--- config.mk ---
export PLATFORM = ihp-sg13g2
export DESIGN_NAME = irq_gateway
export DESIGN_NICKNAME = d
export VERILOG_FILES = /design/src/rtl/irq_gateway_pkg.sv /design/src/rtl/irq_sync.sv /design/src/rtl/irq_gateway.sv
export SDC_FILE = /design/constraint.sdc
export NUM_CORES = 1
export LEC_CHECK = 0
export ABC_AREA = 1
export BUFFER_PORTS_ARGS = -buffer_cell sg13g2_buf_4
export CAP_MARGIN = 15
export CORE_MARGIN = 30
export CORE_UTILIZATION = 51
export DETAILED_ROUTE_END_ITERATION = 8
export GPL_TIMING_DRIVEN = 0
export HOLD_SLACK_MARGIN = 0.12
export PLACE_DENSITY = 0.8
export SLEW_MARGIN = 20
export SYNTH_ARGS = -nofsm -noshare
export SYNTH_HDL_FRONTEND = slang
export SYNTH_SLANG_ARGS = --single-unit
--- constraint.sdc ---
create_clock -name i_CLK -period 0.83 [get_ports i_CLK]
set_input_delay 0.166 -clock i_CLK [delete_from_list [all_inputs] [get_ports i_CLK]]
set_output_delay 0.166 -clock i_CLK [all_outputs]
set_load 0.05 [all_outputs]
--- src/rtl/irq_gateway_pkg.sv ---
// Shared defaults and per-source state encoding for the interrupt gateway.
package irq_gateway_pkg;

  localparam int IRQ_N_SRC_DEF       = 6;
  localparam int IRQ_SYNC_STAGES_DEF = 2;
  localparam int IRQ_ID_W            = 3;

  typedef enum logic {
    IRQ_IDLE    = 1'b0,
    IRQ_PENDING = 1'b1
  } irq_state_e;

  // A single flop cannot resolve metastability, so depth is clamped to two.
  function automatic int irq_sync_depth(int stages);
    return (stages < 2) ? 2 : stages;
  endfunction

endpackage

--- src/rtl/irq_sync.sv ---
// Single-bit flop-chain synchronizer for an asynchronous interrupt line.
module irq_sync
  import irq_gateway_pkg::*;
#(
  parameter int STAGES = IRQ_SYNC_STAGES_DEF
) (
  input  logic i_CLK,
  input  logic i_RSTn,
  input  logic i_D,
  output logic o_Q
);

  localparam int DEPTH = irq_sync_depth(STAGES);

  logic [DEPTH-1:0] sync_q;
  logic [DEPTH-1:0] sync_d;

  always_comb begin
    sync_d = {sync_q[DEPTH-2:0], i_D};
  end

  always_ff @(posedge i_CLK) begin
    if (!i_RSTn) begin
      sync_q <= '0;
    end else begin
      sync_q <= sync_d;
    end
  end

  assign o_Q = sync_q[DEPTH-1];

endmodule

--- src/rtl/irq_gateway.sv ---
// Per-source interrupt gateway: synchronizes raw lines, latches edge or level
// requests until completion, and flags edges that arrive while already pending.
module irq_gateway
  import irq_gateway_pkg::*;
#(
  parameter int N_SRC       = IRQ_N_SRC_DEF,
  parameter int SYNC_STAGES = IRQ_SYNC_STAGES_DEF
) (
  input  logic                i_CLK,
  input  logic                i_RSTn,
  input  logic [N_SRC-1:0]    i_IRQ_RAW,
  input  logic [N_SRC-1:0]    i_EDGE_MODE,
  input  logic                i_COMPLETE,
  input  logic [IRQ_ID_W-1:0] i_COMPLETE_ID,
  input  logic [N_SRC-1:0]    i_OVR_CLR,
  output logic                o_MEI_0,
  output logic                o_MEI_1,
  output logic                o_MEI_2,
  output logic                o_MEI_3,
  output logic                o_MEI_4,
  output logic                o_MEI_5,
  output logic [N_SRC-1:0]    o_PENDING,
  output logic [N_SRC-1:0]    o_OVERRUN
);

  localparam int DEPTH  = irq_sync_depth(SYNC_STAGES);
  localparam int SETTLE = DEPTH + 1;
  localparam int CNT_W  = $clog2(SETTLE + 1);
  localparam int MEI_W  = (N_SRC > 6) ? N_SRC : 6;

  logic [N_SRC-1:0] irq_sync_w;
  logic [N_SRC-1:0] prev_q, prev_d;
  logic [N_SRC-1:0] mode_q, mode_d;
  logic [N_SRC-1:0] ovr_q, ovr_d;
  logic [N_SRC-1:0] rise;
  logic [N_SRC-1:0] cmpl_hit;
  irq_state_e       state_q [N_SRC];
  irq_state_e       state_d [N_SRC];
  logic [CNT_W-1:0] settle_q, settle_d;
  logic             armed;
  logic [MEI_W-1:0] mei_vec;

  for (genvar g = 0; g < N_SRC; g++) begin : g_sync
    irq_sync #(
      .STAGES (DEPTH)
    ) u_sync (
      .i_CLK  (i_CLK),
      .i_RSTn (i_RSTn),
      .i_D    (i_IRQ_RAW[g]),
      .o_Q    (irq_sync_w[g])
    );
  end

  // Edges are only trusted once prev holds a value the chain actually sampled
  // after reset; otherwise a line held high through reset would look like a rise.
  assign armed = (settle_q == CNT_W'(SETTLE));

  always_comb begin
    settle_d = armed ? settle_q : settle_q + CNT_W'(1);
    prev_d   = irq_sync_w;
    mode_d   = i_EDGE_MODE;
    rise     = armed ? (irq_sync_w & ~prev_q) : '0;
    cmpl_hit = '0;
    ovr_d    = ovr_q & ~i_OVR_CLR;
    for (int i = 0; i < N_SRC; i++) begin
      cmpl_hit[i] = i_COMPLETE && (int'(i_COMPLETE_ID) == i);
      state_d[i]  = state_q[i];
      if (!i_EDGE_MODE[i]) begin
        state_d[i] = irq_sync_w[i] ? IRQ_PENDING : IRQ_IDLE;
      end else if (!mode_q[i]) begin
        // Entering edge mode drops whatever the level tracking left behind.
        state_d[i] = IRQ_IDLE;
      end else begin
        case (state_q[i])
          IRQ_IDLE: begin
            if (rise[i]) state_d[i] = IRQ_PENDING;
          end
          IRQ_PENDING: begin
            if (rise[i]) begin
              if (!cmpl_hit[i]) ovr_d[i] = 1'b1;
            end else if (cmpl_hit[i]) begin
              state_d[i] = IRQ_IDLE;
            end
          end
        endcase
      end
    end
  end

  always_ff @(posedge i_CLK) begin
    if (!i_RSTn) begin
      settle_q <= '0;
      prev_q   <= '0;
      mode_q   <= '0;
      ovr_q    <= '0;
      for (int i = 0; i < N_SRC; i++) state_q[i] <= IRQ_IDLE;
    end else begin
      settle_q <= settle_d;
      prev_q   <= prev_d;
      mode_q   <= mode_d;
      ovr_q    <= ovr_d;
      for (int i = 0; i < N_SRC; i++) state_q[i] <= state_d[i];
    end
  end

  always_comb begin
    o_PENDING = '0;
    for (int i = 0; i < N_SRC; i++) o_PENDING[i] = (state_q[i] == IRQ_PENDING);
  end

  assign o_OVERRUN = ovr_q;
  assign mei_vec   = MEI_W'(o_PENDING);
  assign o_MEI_0   = mei_vec[0];
  assign o_MEI_1   = mei_vec[1];
  assign o_MEI_2   = mei_vec[2];
  assign o_MEI_3   = mei_vec[3];
  assign o_MEI_4   = mei_vec[4];
  assign o_MEI_5   = mei_vec[5];

endmodule

--- ihp-sg13g2_excerpts/config.mk ---
# From ihp-sg13g2/config.mk (excerpt)
# A value set with ?= is a default, which the design's own settings replace.
export DONT_USE_CELLS += \
sg13g2_lgcp_1 \
sg13g2_sighold \
sg13g2_slgcp_1 \
sg13g2_dfrbp_2
export MIN_ROUTING_LAYER    ?= Metal2
export MAX_ROUTING_LAYER    ?= Metal5
--- ihp-sg13g2_excerpts/tech.lef ---
# From ihp-sg13g2/lef/sg13g2_tech.lef (excerpt)
LAYER Metal1
  TYPE ROUTING ;
  DIRECTION HORIZONTAL ;
  PITCH 0.42 ;
  WIDTH 0.16 ;
END Metal1
LAYER Metal2
  TYPE ROUTING ;
  DIRECTION VERTICAL ;
  PITCH 0.48 ;
  WIDTH 0.20 ;
END Metal2
LAYER Metal3
  TYPE ROUTING ;
  DIRECTION HORIZONTAL ;
  PITCH 0.42 ;
  WIDTH 0.20 ;
END Metal3
LAYER Metal4
  TYPE ROUTING ;
  DIRECTION VERTICAL ;
  PITCH 0.48 ;
  WIDTH 0.20 ;
END Metal4
LAYER Metal5
  TYPE ROUTING ;
  DIRECTION HORIZONTAL ;
  PITCH 0.42 ;
  WIDTH 0.20 ;
END Metal5
# From ihp-sg13g2/lef/sg13g2_stdcell.lef (excerpt)
SITE CoreSite
  CLASS CORE ;
  SIZE 0.48 BY 3.78 ;
END CoreSite
--- ihp-sg13g2_excerpts/setRC.tcl ---
# From ihp-sg13g2/setRC.tcl (excerpt)
# Resistance in kohm and capacitance in pF, per um of wire. Final timing uses extracted values instead.
set_layer_rc -layer Metal2 -resistance 2.53519E-03 -capacitance 1.69121E-04
set_layer_rc -layer Metal3 -resistance 1.54329E-03 -capacitance 1.82832E-04
set_layer_rc -layer Metal4 -resistance 6.31424E-04 -capacitance 1.66454E-04
set_layer_rc -layer Metal5 -resistance 6.84051E-04 -capacitance 8.57431E-05
set_wire_rc -signal -resistance 2.07259E-03 -capacitance 1.73072E-04
set_wire_rc -clock -resistance 2.48603E-03 -capacitance 1.44812E-04
--- ihp-sg13g2_excerpts/cells.lib ---
/* Parts of the Liberty data used for synthesis and timing (excerpt, values as in the source).
   Cells: for some kinds of gate, the type with the most total area after synthesis of run 1. Some
   cells of the worst setup path after synthesis of run 1 are included. Delay tables are given for
   some arcs of that path. The other tables are samples, cut to their first index points. Other
   cells, attributes and tables are omitted. */
/* ihp-sg13g2/lib/sg13g2_stdcell_typ_1p20V_25C.lib */
library (sg13g2_stdcell_typ_1p20V_25C) {
  delay_model : table_lookup;
  capacitive_load_unit (1,pf);
  leakage_power_unit : "1pW";
  time_unit : "1ns";
  voltage_unit : "1V";
  nom_temperature : 25;
  nom_voltage : 1.2;
  operating_conditions (sg13g2_stdcell_typ_1p20V_25C) {
    process : 1;
    temperature : 25;
    voltage : 1.2;
  }
  power_lut_template (POWER_7x7ds1) {
    variable_1 : input_transition_time;
    variable_2 : total_output_net_capacitance;
  }
  lu_table_template (TIMING_DELAY_7x7ds1) {
    variable_1 : input_net_transition;
    variable_2 : total_output_net_capacitance;
  }
  power_lut_template (passive_POWER_7x1ds1) {
    variable_1 : input_transition_time;
  }
  cell (sg13g2_a21oi_1) {
    area : 9.072;
    cell_leakage_power : 114.477;
    pin (Y) {
      direction : "output";
      function : "!((A1*A2)+B1)";
      max_capacitance : 0.3;
    }
    pin (A1) {
      direction : "input";
      capacitance : 0.00301392;
    }
    pin (A2) {
      direction : "input";
      capacitance : 0.00304949;
    }
    pin (B1) {
      direction : "input";
      capacitance : 0.00287829;
    }
  }
  cell (sg13g2_dfrbpq_1) {
    area : 48.9888;
    cell_leakage_power : 510.516;
    pin (Q) {
      direction : "output";
      function : "IQ";
      max_capacitance : 0.3;
    }
    pin (CLK) {
      direction : "input";
      capacitance : 0.00276968;
      internal_power () {
        rise_power (passive_POWER_7x1ds1) {
          index_1 ("0.0186, 0.0966");
          values ( \
            "0.0110468, 0.0106605" \
          );
        }
      }
    }
    pin (D) {
      direction : "input";
      capacitance : 0.00141962;
    }
    pin (RESET_B) {
      direction : "input";
      capacitance : 0.00508666;
    }
    ff (IQ,IQN) {
      clear : "RESET_B'";
      clocked_on : "CLK";
      next_state : "D";
    }
  }
  cell (sg13g2_inv_1) {
    area : 5.4432;
    cell_leakage_power : 63.0032;
    pin (Y) {
      direction : "output";
      function : "!(A)";
      max_capacitance : 0.3;
    }
    pin (A) {
      direction : "input";
      capacitance : 0.00286745;
    }
  }
  cell (sg13g2_nand2_1) {
    area : 7.2576;
    cell_leakage_power : 81.2456;
    pin (Y) {
      direction : "output";
      function : "!(A*B)";
      max_capacitance : 0.3;
      internal_power () {
        related_pin : "B";
        rise_power (POWER_7x7ds1) {
          index_1 ("0.0186, 0.0966");
          index_2 ("0.001, 0.0234, 0.039");
          values ( \
            "0.00191815, 0.00206323, 0.00203896", \
            "0.00176814, 0.00192937, 0.00193448" \
          );
        }
      }
    }
    pin (A) {
      direction : "input";
      capacitance : 0.00288593;
    }
    pin (B) {
      direction : "input";
      capacitance : 0.00297812;
    }
  }
  cell (sg13g2_nand3_1) {
    area : 9.072;
    pin (Y) {
      direction : "output";
      function : "!(A*B*C)";
      max_capacitance : 0.3;
      timing () {
        related_pin : "C";
        timing_sense : negative_unate;
        timing_type : combinational;
        cell_fall (TIMING_DELAY_7x7ds1) {
          index_1 ("0.0186, 0.0966, 0.174, 0.3294, 0.6408, 1.263, 2.5074");
          index_2 ("0.001, 0.0234, 0.039, 0.0648, 0.108, 0.18, 0.3");
          values ( \
            "0.0571511, 0.192513, 0.285443, 0.439264, 0.696317, 1.12471, 1.839", \
            "0.0828929, 0.223763, 0.317191, 0.471129, 0.728545, 1.15743, 1.87152", \
            "0.099889, 0.250183, 0.344842, 0.499122, 0.756678, 1.18554, 1.8998", \
            "0.123249, 0.295429, 0.395541, 0.55316, 0.811579, 1.24064, 1.95658", \
            "0.153729, 0.37037, 0.482429, 0.65214, 0.919915, 1.35218, 2.06685", \
            "0.191117, 0.4857, 0.621321, 0.817591, 1.11162, 1.56554, 2.29138", \
            "0.248953, 0.650458, 0.832689, 1.07665, 1.42319, 1.93123, 2.70611" \
          );
        }
      }
    }
    pin (A) {
      direction : "input";
      capacitance : 0.00287977;
    }
    pin (B) {
      direction : "input";
      capacitance : 0.00300949;
    }
    pin (C) {
      direction : "input";
      capacitance : 0.00297917;
    }
  }
  cell (sg13g2_nor2b_1) {
    area : 9.072;
    pin (Y) {
      direction : "output";
      function : "!(A+!B_N)";
      max_capacitance : 0.3;
      timing () {
        related_pin : "B_N";
        timing_sense : positive_unate;
        timing_type : combinational;
        cell_rise (TIMING_DELAY_7x7ds1) {
          index_1 ("0.0186, 0.0966, 0.174, 0.3294, 0.6408, 1.263, 2.5074");
          index_2 ("0.001, 0.0234, 0.039, 0.0648, 0.108, 0.18, 0.3");
          values ( \
            "0.0718906, 0.203199, 0.292994, 0.441362, 0.689935, 1.10338, 1.79305", \
            "0.105429, 0.236985, 0.327056, 0.475574, 0.724119, 1.13847, 1.82787", \
            "0.126989, 0.258726, 0.348764, 0.49739, 0.746092, 1.15988, 1.85035", \
            "0.15766, 0.290193, 0.380441, 0.529099, 0.777586, 1.19165, 1.88131", \
            "0.199678, 0.335331, 0.425212, 0.574097, 0.822785, 1.23694, 1.92687", \
            "0.257633, 0.399417, 0.489182, 0.638048, 0.887326, 1.3009, 1.99071", \
            "0.33249, 0.488753, 0.578974, 0.728364, 0.977157, 1.39116, 2.08124" \
          );
        }
      }
    }
    pin (A) {
      direction : "input";
      capacitance : 0.00292348;
    }
    pin (B_N) {
      direction : "input";
      capacitance : 0.00226593;
    }
  }
  cell (sg13g2_nor3_2) {
    area : 16.3296;
    cell_leakage_power : 185.71;
    pin (Y) {
      direction : "output";
      function : "!(A+B+C)";
      max_capacitance : 0.6;
    }
    pin (A) {
      direction : "input";
      capacitance : 0.00575969;
    }
    pin (B) {
      direction : "input";
      capacitance : 0.0057518;
    }
    pin (C) {
      direction : "input";
      capacitance : 0.00557185;
    }
  }
}
* After elaboration in Yosys (flattened, before gate mapping)
Memories as Yosys holds them, arrays and structs flattened.
Cells that the tools add are included.
** Storage, ports and cells
- Register bits after elaboration :: 32
- Memory bits (writable) :: 6
- Word-level logic and storage cells :: 122
- Output and inout bits :: 18
- Memories kept :: 1
- Bits of input ports :: 24
** Memories
- state_q :: words 6, width 1, rd ports 6, clocked after Yosys merged registers in 0, wr ports 6, line irq_gateway.sv:37 : irq_state_e state_q [N_SRC];
** Cells by class
- Mux-type cells :: 81
- Reductions and logical operators :: 7
- Bitwise gates (word level) :: 16
- Equal/unequal tests :: 6
- Add/sub/neg operators :: 1
** Operator list (number)
- two-way mux 1 bit :: 74
- bitwise AND 6 bit :: 2
- == test 3 bit, second input constant :: 4
- NOT 6 bit :: 2
- one-hot mux 1 bit (2 select lines) :: 6
- logical AND 1 bit :: 6
- two-way mux 6 bit :: 1
- NOT 1 bit :: 6
- bitwise OR 1 bit :: 6
- == test 3 x 2 -> 1 bit, second input constant :: 1
- logical NOT 3 bit :: 1
- adder 2 x 1 -> 2 bit, second input constant :: 1
- == test 2 bit, second input constant :: 1

* Longest topological paths before layout
Gate-level depths: netlist of run 1.
- Word-level depth :: 8
- Gate-level depth with buffers :: 5
- Gate-level depth less buffers :: 5

* Cells and area by module
A second synthesis of run 1 with hierarchy kept.
** Second synthesis, totals
- Cell total of the unflattened synthesis :: 189
- Area total of the unflattened synthesis :: 3068.2 um^2
** By module, submodules not included
- irq_gateway :: cells an instance 147, sequential area each 1273.7 um^2, times used 1, area each 2229.9 um^2
- irq_sync :: cells an instance 7, sequential area each 98.0 um^2, times used 6, area each 139.7 um^2

* Worst setup path after synthesis of run 1
Ideal clock, no wire load.
- Kind :: register to register
- Start point :: memory state_q[0] (netlist bit)
- End point :: register ovr_q[0] (netlist: o_OVERRUN[0])
- Setup time :: 0.124 ns
- Slack :: 0.086 ns
- Cell stages (with the launch flop) :: 4
- Period minus slack after synthesis :: 0.744 ns
- Path buffers :: 0
- Arrival time :: 0.620 ns
- Required time :: 0.706 ns
- Path through :: dfrbpq_1 -> nor2b_1 -> nand3_1 -> a21oi_1
** RTL lines
- start: declaration :: line irq_gateway.sv:37
- end signal: assignment :: line irq_gateway.sv:101 : ovr_q <= ovr_d;
- end: declaration :: line irq_gateway.sv:34 : logic [N_SRC-1:0] ovr_q, ovr_d;

* The excerpt's cells in the synthesized netlist of run 1
** Cells by type
- dfrbpq_1 :: number 38, total area 1861.6 um^2
- nand2_1 :: number 37, total area 268.5 um^2
- inv_1 :: number 39, total area 212.3 um^2
- a21oi_1 :: number 17, total area 154.2 um^2
- nor3_2 :: number 5, total area 81.6 um^2
- nand3_1 :: number 8, total area 72.6 um^2
- nor2b_1 :: number 6, total area 54.4 um^2
- other types (8) :: number 34, total area 286.6 um^2
- all cells :: number 184, total area 2991.9 um^2

* Worst setup path after synthesis of run 1, arc by arc
Ideal clock, no wire load.
** Start of the path
- Kind :: register to register
- Clock arrival at the launching flip-flop :: 0.0000 ns
** Arc by arc
- dfrbpq_1 :: arc CLK to Q, edge in and out rise to rise, input transition 0.0000 ns, load 0.0546 pF, arc delay 0.2992 ns, arrival at the output 0.2992 ns
- nor2b_1 :: arc B_N to Y, edge in and out rise to rise, input transition 0.2281 ns, load 0.0063 pF, arc delay 0.1688 ns, arrival at the output 0.4680 ns
- nand3_1 :: arc C to Y, edge in and out rise to fall, input transition 0.0740 ns, load 0.0030 pF, arc delay 0.0881 ns, arrival at the output 0.5561 ns
- a21oi_1 :: arc A1 to Y, edge in and out fall to rise, input transition 0.0617 ns, load 0.0014 pF, arc delay 0.0636 ns, arrival at the output 0.6197 ns
** At the end point
- Arrival time :: 0.6197 ns
- Required time :: 0.7062 ns
- Slack :: 0.0864 ns

==> results of run 1 <==
## stage by stage
step / total power, W / std cells / setup slack (ns) / util, % / setup TNS [ns]
floorplan: 0.002687 / 221 / 0.08645 / - / 0
global placement: 0.002778 / 261 / 0.03589 / 66.57 / 0
detailed placement: 0.002788 / 264 / -0.04156 / 66.95 / -0.3008
CTS: 0.003627 / 288 / 0.003889 / 73.08 / 0
global route: 0.003734 / 290 / -0.01702 / 74.12 / -0.02804
finish: 0.003611 / 290 / 0.03720 / 74.12 / 0
## worst max-delay path by stage
stage	slack, ns	from	endpoint
floorplan	0.09	state_q[0]$_DFF_P_	o_OVERRUN[0]$_SDFF_PN0_
global placement	0.04	i_COMPLETE	state_q[0]$_DFF_P_
detailed placement	-0.04	i_RSTn	state_q[0]$_DFF_P_
CTS	0.004	i_EDGE_MODE[4]	o_OVERRUN[4]$_SDFF_PN0_
global route	-0.02	settle_q[0]$_SDFFE_PN0N_	o_OVERRUN[0]$_SDFF_PN0_
finish	0.04	settle_q[0]$_SDFFE_PN0N_	state_q[3]$_DFF_P_
## power groups by stage
stage               registers, W  clock network, W  logic, W
finish                   0.00256          0.000801  0.000253
global route             0.00256          0.000897  0.000280
CTS                      0.00255          0.000830  0.000244
detailed placement       0.00258                 0  0.000206
global placement         0.00258                 0  0.000198
floorplan                0.00259                 0  0.000101
## metal layers
metal / vias up / GRT usage, %
Metal5: - / 0
Metal4: 0 / 0
Metal3: 12 / 6.853
Metal2: 502 / 10.92
Metal1: 749 / -
## critical path: stages, from the launching register on
cell      delay (ns)
dfrbpq_1        0.22
nand2_2         0.07
buf_4           0.10
nor3_2          0.11
nor2_1          0.06
a21oi_1         0.10
## cell families (layout without fill, tap and decap cells)
| family | Yosys count | count (layout) | synth area share (%) |
|---|---|---|---|
| AOI/OAI and AO/OA | 18 | 18 | 5.517 |
| and+or+nand+nor | 78 | 78 | 22.26 |
| buffers and inverters | 49 | 118 | 9.764 |
| DFF | 38 | 38 | 62.22 |
| other | 1 | 38 | 0.2426 |
## final cells by class
class	instances	area [sq um]
inverter	39	212.3
clock inverter	2	10.89
timing repair buffer	58	863.7
sequential	38	1869
clock buffer	9	130.6
buffer	10	79.83
multi-input combinational	96	834.6
fill	238	1493
tie	38	275.8
## placed cells by master, fill, tap and decap left out
master and count:
nand2_1 36, a21oi_1 17, dfrbpq_1 34, nor2b_1 6, nor3_2 5, inv_1 41, nor3_1 1, buf_1 10
buf_8 3, a22oi_1 1, dlygate4sd3_1 13, buf_2 4, nand2b_1 13, buf_4 47, tiehi 38, nand3_1 8
nor2_1 7, nand2_2 2, dfrbpq_2 4
## flip-flops by register name, indices dropped and copies added (netlist names)
register / cells
g_sync.u_sync.sync_q: 12
mode_q: 6
o_OVERRUN: 6
prev_q: 6
state_q: 6
settle_q: 2
## repair_timing
| item | CTS | global route |
|---|---|---|
| gates resized for setup | 0 | 8 |
| hold buffers | 13 | 0 |
| endpoints found under the setup margin | 0 | 12 |
| hold endpoints to repair | 13 | 0 |
| setup buffers | 0 | 2 |
==> flow_summary_export.csv, run 1 <==
group,metric,value,unit
run_status,status,"finished, final reports clean",
clock_network,clkLatencyLatePin,0.22,ns
route,drt-metal2-wl,2.993,mm
sta,finalSetupViolCount,0,
sta,drv_fanout,0,
yosys,synth-seq-area-share,62.22,%
route,highest_layer,"Metal4",
cells_and_area,area_growth,42.94,%
cells_and_area,drive_gt1_share,22.41,%
power,power_leakage,127.3,nW
placed_design,dpl.hpwl,4.155,mm
route,wl,5.425,mm
power,irDropWorstVdd,14.25,mV
critical_path,cp-start-kind,"flip-flop",
critical_path,critPathKind,"flip-flop to flip-flop",
floorplanning,start_util,51.86,%
yosys,synth.avg_cell_area,16.26,sq um
clock_network,clk_pin_slew_worst_paths,0.04,ns
sta,max_freq,1261,MHz
sta,drv_slew,0,
critical_path,reg2reg_setup_slack,0.04,ns
yosys,syn_area,2992,sq um
floorplanning,die_h,136.6,um
power,switching_share,14.71,%
sta,fin_crit_sh,95.52,%
placed_design,io_buffers,40,
critical_path,reg2reg_to,"state_q[3]$_DFF_P_",
clock_network,cts_buffer_depth,2,
yosys,synthTopCellsByCount,"39 x inv_1, 38 x dfrbpq_1, 37 x nand2_1, 17 x a21oi_1, 13 x nand2b_1",
cells_and_area,finish.instance_area,4277,sq um
sta,max-slew-margin-rel,92.93,%
route,wl_per_cell,18.71,um
hold_path,hold_path_end,"mode_q[2]$_SDFF_PN0_",
floorplanning,core-area,5770,sq um
clock_network,cts_sinks,38,
power,pwr-share-clk,22.2,%
route,drtIter0Drc,43,
run,max-cap-violations,0,
power,powerDensity,844.3,nW/um^2
grt,grt_usage,4.327,%
placed_design,placed_area,3863,sq um
yosys,synth-seq-cells,38,
power,pwr-share-comb,7.0,%
sta,hold_slack,0.1289,ns
yosys,synth_top_area_share,62.22,%
clock_network,cts_tree,"done",
route,dr.pass1.iters,3,
grt,antenna_found_initial,0,
sta,timing_hold_violations_final,0,
yosys,post-synth-top-count-cell,"inv_1",
grt,grt_pass1_wl,8.503,mm
hold_path,worstHoldPathType,"primary input to flip-flop",
critical_path,worstRegToRegCells,5,
cells_and_area,nets,314,
yosys,ys.flop_type,"dfrbpq_1",
cells_and_area,antenna_cells,0,
critical_path,arrival,0.88,ns
route,vias,1263,
grt,overflow,0,
floorplanning,die_x,136.6,um
critical_path,cp_max_fo,4,
placed_design,gp_congestion,0.5244,
yosys,synth_area_leaders,"dfrbpq_1 62%, nand2_1 9.0%, inv_1 7.1%, a21oi_1 5.2%, nand2b_1 3.9%",
yosys,ys_warn_count,1,
power,p_sw,0.0005310,W
critical_path,cp.required,0.92,ns
floorplanning,ioPinCount,42,
route,wl_metal3,2.397,mm
clock_network,ctsRootBufferMaster,"buf_4",
hold_path,hold_start,"i_RSTn",
route,wl_metal4,35,um
route,drc_errors,0,
route,avgViaCountPerCell,4.355,
grt,grt_max_degree,9,
critical_path,r2r_start,"settle_q[0]$_SDFFE_PN0N_",
yosys,synth_area_leader_cell,"dfrbpq_1",
floorplanning,die-area,18660,sq um
sta,worst_slew_pin_slew,0.1772,ns
power,power.internal,0.003080,W
floorplanning,taps,0,
route,ant_nets,0,
power,pwr-share-seq,70.8,%
critical_path,end_kind,"flip-flop",
grt,grt_pass1_vias,1378,
floorplanning,rows,20,
sta,period_minus_slack,0.7928,ns
hold_path,whs_path_depth,3,
yosys,netlist-cell-type-count,15,
yosys,syn-instance-count,184,
clock_network,cts_htree_levels,3,
sta,skew,0.004137,ns
clock_network,cts_buffers,9,
Note: power is estimated with default switching activity, not from simulation.
==> run 2: changes to the inputs <==
==> constraint.sdc (replaced) <==
create_clock -name i_CLK -period 0.83 [get_ports i_CLK]
set_input_delay 0.0415 -clock i_CLK [delete_from_list [all_inputs] [get_ports i_CLK]]
set_output_delay 0.0415 -clock i_CLK [all_outputs]
set_load 0.05 [all_outputs]
==> run 2 against run 1 <==
Effect of this change: sequential power hardly changed; die area stayed put; wire length is 5.5% higher; via count is 6.6% higher; power is 0.81% higher; largest power group unchanged; highest routed layer unchanged.
==> flow_summary_export.csv, run 2 (same netlist as run 1, synthesis figures left out) <==
group,metric,value,unit
clock_network,cts_buffer_depth,2,
sta,finalSetupViolCount,0,
critical_path,max_stage_delay,0.37,ns
grt,antenna_found_initial,0,
placed_design,placed_area,3863,sq um
route,drtIter0Drc,47,
sta,timing.setup.tns,0,ns
route,avgViaCountPerCell,4.457,
critical_path,crit_path_frequent_cell,"dlygate4sd3_1",
critical_path,end_kind,"flip-flop",
clock_network,ctsRootBufferMaster,"buf_4",
sta,worst_slew_pin_slew,0.1615,ns
clock_network,clkLatencyLatePin,0.22,ns
run,max-cap-violations,0,
hold_path,worstHoldPathType,"primary input to flip-flop",
clock_network,clk_pin_slew_worst_paths,0.04,ns
critical_path,cp-start-kind,"primary input",
power,power_leakage,121.3,nW
route,dr.pass1.iters,4,
route,ant_nets,0,
sta,drv_fanout,0,
sta,rsz0062_at_grt,"false",
clock_network,cts_tree,"done",
cells_and_area,antenna_cells,0,
grt,grt_pass1_wl,9.158,mm
cells_and_area,finish.instance_area,4442,sq um
critical_path,arrival,0.93,ns
sta,timing_hold_violations_final,0,
power,irDropWorstVdd,10.87,mV
placed_design,io_buffers,40,
critical_path,worstRegToRegCells,3,
placed_design,gp_congestion,0.5244,
hold_path,whs_path_depth,4,
grt,grt_pass1_vias,1458,
sta,drv_slew,0,
critical_path,crit_family,"buffers and inverters",
power,powerDensity,819.5,nW/um^2
critical_path,path_buf_inv,4,
floorplanning,start_util,51.86,%
floorplanning,rows,20,
grt,overflow,0,
sta,hold_slack,0.1045,ns
sta,fin_crit_sh,98.71,%
floorplanning,core-area,5770,sq um
sta,max-slew-margin-rel,93.56,%
cells_and_area,area_growth,48.45,%
floorplanning,taps,0,
cells_and_area,top_register,"g_sync.u_sync.sync_q",
route,wl,5.724,mm
critical_path,crit_cells,5,
clock_network,cts_sinks,38,
cells_and_area,final_cell_mix,"49 x buf_4, 41 x inv_1, 38 x tiehi",
floorplanning,ioPinCount,42,
critical_path,cp_max_fo,3,
route,vias,1346,
grt,grt_max_degree,9,
critical_path,slowest_stage,"dlygate4sd3_1",
cells_and_area,largest_reg_flops,12,
sta,max_freq,1221,MHz
grt,grt_usage,4.636,%
critical_path,critPathKind,"primary input to flip-flop",
floorplanning,die_x,136.6,um
placed_design,dpl.hpwl,4.155,mm
cells_and_area,final_common_cell,"buf_4",
run_status,status,"finished, final reports clean",
clock_network,cts_buffers,9,
critical_path,cp.required,0.94,ns
floorplanning,die_h,136.6,um
critical_path,crit_chain,"dlygate4sd3_1, buf_4, nand2_1, dlygate4sd3_1, inv_1",
sta,period_minus_slack,0.8193,ns
cells_and_area,drive_gt1_share,20.53,%
floorplanning,die-area,18660,sq um
cells_and_area,nets,326,
route,drc_errors,0,
route,wl_per_cell,18.95,um
clock_network,cts_htree_levels,3,
sta,skew,0.002753,ns
run 2: where the power goes:
group          internal (W)  switching, W
clock network      0.000404      0.000393
registers           0.00254     0.0000194
logic              0.000163      0.000121
total               0.00311      0.000533
run 2: timing repair:
item | CTS | global route
setup buffers | 0 | 2
hold endpoints to repair | 28 | 0
hold buffers | 27 | 0
gates resized for setup | 0 | 3
setup endpoints to repair | 0 | 10
run 2: worst min-delay path: stages:
cell	delay, ns
buf_2	0.09
buf_2	0.10
nand2_1	0.04
inv_1	0.03
run 2: final timing paths:
kind | from | endpoint | slack [ns]
hold reg to reg | g_sync[0].u_sync.sync_q[0]$_SDFF_PN0_ | g_sync[0].u_sync.sync_q[1]$_SDFF_PN0_ | 0.26
setup reg to reg | g_sync[5].u_sync.sync_q[1]$_SDFF_PN0_ | prev_q[5]$_SDFF_PN0_ | 0.04
hold / removal | i_RSTn | g_sync[5].u_sync.sync_q[0]$_SDFF_PN0_ | 0.10
setup / recovery | i_EDGE_MODE[2] | mode_q[2]$_SDFF_PN0_ | 0.01
run 2: per-stage QoR:
step	cells	setup WS, ns	total power (W)	util (%)
finish	302	0.01075	0.003640	76.98
global route	302	0.0007436	0.003771	76.98
CTS	302	0.01245	0.003666	77.04
detailed placement	264	0.02901	0.002788	66.95
global placement	261	0.04984	0.002778	66.57
floorplan	221	0.08645	0.002687	-
run 2: cell type report:
type                    instances  area [sq um]
plain buffers                  10         79.83
clock buffers                   9         130.6
clock inverters                 2         10.89
fillers                       224          1328
inverters                      39         212.3
multi-input cells              96         831.0
flip-flops and latches         38          1865
tie cells                      38         275.8
repair buffers                 70          1036
run 2: layer usage:
layer / part of all wire (%) / wire [um] / global-route usage, %
Metal5: 0 / 0 / 0
Metal4: 1.3 / 75 / 0
Metal3: 44 / 2491 / 7.107
Metal2: 55 / 3157 / 12.01
==> run 3: changes to the inputs <==
--- a/config.mk
+++ b/config.mk
@@ -13,7 +13,7 @@
 export DETAILED_ROUTE_END_ITERATION = 8
 export GPL_TIMING_DRIVEN = 0
 export HOLD_SLACK_MARGIN = 0.12
-export PLACE_DENSITY = 0.8
+export PLACE_DENSITY = 0.78
 export SLEW_MARGIN = 20
 export SYNTH_ARGS = -nofsm -noshare
 export SYNTH_HDL_FRONTEND = slang
==> run 3 against run 2 <==
Effect of this change: clock power shrank 0.6%; clock skew grew 0.0019 ns; cell area grew 0.12%; die area is the same; critical path type unchanged; largest cell class unchanged.
==> flow_summary_export.csv, run 3 (same netlist as run 1, synthesis figures left out) <==
group,metric,value,unit
sta,skew,0.004635,ns
grt,grt_pass1_vias,1429,
critical_path,cp.required,0.93,ns
run,max-cap-violations,0,
floorplanning,die_x,136.6,um
floorplanning,die-area,18660,sq um
power,powerDensity,816.7,nW/um^2
floorplanning,die_h,136.6,um
grt,grt_max_degree,9,
cells_and_area,drive_gt1_share,20.20,%
cells_and_area,area_growth,48.64,%
grt,grt_usage,4.277,%
clock_network,cts_htree_levels,3,
critical_path,worstSetupStartpoint,"i_IRQ_RAW[5]",
route,drc_errors,0,
route,avgViaCountPerCell,4.348,
hold_path,hold_start,"i_COMPLETE_ID[0]",
clock_network,ctsRootBufferMaster,"buf_4",
power,power_leakage,117.1,nW
route,wl,5.380,mm
cells_and_area,final_cell_mix,"48 x buf_4, 41 x inv_1, 38 x tiehi",
power,p_total,0.003632,W
critical_path,end_kind,"flip-flop",
cells_and_area,nets,326,
floorplanning,start_util,51.86,%
cells_and_area,final.fill_count,235,
route,wl_metal4,85,um
critical_path,reg2reg_to,"prev_q[5]$_SDFF_PN0_",
floorplanning,ioPinCount,42,
critical_path,crit_chain,"dlygate4sd3_1, buf_4, nand2_1, dlygate4sd3_1, inv_1",
critical_path,max_stage_delay,0.37,ns
route,ant_nets,0,
critical_path,arrival,0.93,ns
sta,max-slew-margin-rel,93.34,%
grt,grt_pass1_wl,8.409,mm
critical_path,path_buf_inv,4,
route,dr.pass1.iters,4,
clock_network,clkLatencyLatePin,0.22,ns
route,vias,1313,
route,wl_per_cell,17.81,um
sta,drv_slew,0,
power,irDropWorstVdd,10.95,mV
route,drtIter0Drc,22,
grt,antenna_found_initial,0,
route,wl_metal3,2.547,mm
critical_path,reg2reg_setup_slack,0.05,ns
sta,finalSetupViolCount,0,
critical_path,crit_family,"buffers and inverters",
critical_path,critPathKind,"primary input to flip-flop",
sta,fin_crit_sh,99.12,%
cells_and_area,final_common_cell,"buf_4",
critical_path,slowest_stage,"dlygate4sd3_1",
clock_network,cts_buffers,9,
cells_and_area,antenna_cells,0,
placed_design,io_buffers,40,
sta,period_minus_slack,0.8227,ns
critical_path,cp-start-kind,"primary input",
clock_network,clk_pin_slew_worst_paths,0.04,ns
sta,hold_slack,0.1405,ns
critical_path,cp_max_fo,1,
hold_path,whs_path_depth,4,
run_status,status,"finished, final reports clean",
placed_design,gp_congestion,0.5243,
floorplanning,core-area,5770,sq um
floorplanning,taps,0,
critical_path,r2r_start,"g_sync[5].u_sync.sync_q[1]$_SDFF_PN0_",
sta,drv_fanout,0,
sta,max_freq,1216,MHz
critical_path,crit_path_frequent_cell,"dlygate4sd3_1",
clock_network,cts_sinks,38,
placed_design,dpl.hpwl,4.034,mm
sta,timing_hold_violations_final,0,
clock_network,cts_buffer_depth,2,
clock_network,cts_tree,"done",
hold_path,hold_path_end,"state_q[3]$_DFF_P_",
cells_and_area,top_register,"g_sync.u_sync.sync_q",
hold_path,worstHoldPathType,"primary input to flip-flop",
grt,overflow,0,
cells_and_area,largest_reg_flops,12,
sta,worst_slew_pin_slew,0.1669,ns
critical_path,worstRegToRegCells,3,
floorplanning,rows,20,
route,drt-metal2-wl,2.743,mm
[run 3: changes by cell type in the layout (fill, tap and decap cells not counted)]
cell and delta:
buf_1 +1, buf_4 -1, a21oi_2 +1, dlygate4sd3_1 +1, a21oi_1 -1, buf_2 -1
[run 3: worst max path at each step]
stage | slack (ns) | to | cells past startpoint
2_1_floorplan | 0.09 | o_OVERRUN[0]$_SDFF_PN0_ | 3
3_3_place_gp | 0.07 | o_OVERRUN[0]$_SDFF_PN0_ | 4
3_5_place_dp | 0.06 | o_OVERRUN[0]$_SDFF_PN0_ | 4
4_1_cts | 0.02 | mode_q[5]$_SDFF_PN0_ | 5
5_1_grt | -0.001 | o_OVERRUN[0]$_SDFF_PN0_ | 4
6_report | 0.007 | g_sync[5].u_sync.sync_q[0]$_SDFF_PN0_ | 5
[run 3: cell type report]
type / instances / area (sq um) / share of cell area [%]
timing repair buffer: 70 / 1036 / 23.30
tie: 38 / 275.8 / 6.202
multi-input combinational: 96 / 836.4 / 18.81
sequential: 38 / 1865 / 41.94
buffer: 10 / 79.83 / 1.795
clock buffer: 9 / 130.6 / 2.938
clock inverter: 2 / 10.89 / 0.2448
inverter: 39 / 212.3 / 4.774
[run 3: metal layers]
metal / up-vias / GRT usage [%] / share of wire, %
Metal1: 772 / - / -
Metal2: 525 / 10.76 / 51
Metal3: 14 / 6.794 / 47
Metal4: 2 / 0 / 1.6
Metal5: - / 0 / 0.056
[run 3: where the power goes]
group,internal [W],switching [W]
Combinational,0.000164,0.000121
Sequential,0.00254,0.0000170
Clock,0.000404,0.000387
[run 3: tightest hold or removal path, stage by stage]
cell and delay (ns):
buf_4 0.06, nand3_1 0.06, nand3_1 0.07, a21oi_1 0.07
[run 3: per-stage QoR]
step / cells / cell area, sq um / setup slack, ns / setup TNS, ns / utilization, %
after floorplan: 221 / 3260 / 0.08645 / 0 / -
after global placement: 261 / 3841 / 0.06535 / 0 / 66.57
after detailed placement: 264 / 3863 / 0.06431 / 0 / 66.95
after CTS: 302 / 4445 / 0.01805 / 0 / 77.04
after global routing: 302 / 4447 / -0.0009681 / -0.0009681 / 77.08
final: 302 / 4447 / 0.007314 / 0 / 77.08
[run 3: repair_timing]
| action | CTS | global route |
|---|---|---|
| hold endpoints to repair | 29 | 0 |
| gates resized for setup | 0 | 3 |
| setup buffers | 0 | 1 |
| hold buffers | 27 | 0 |
| setup endpoints to repair | 0 | 5 |
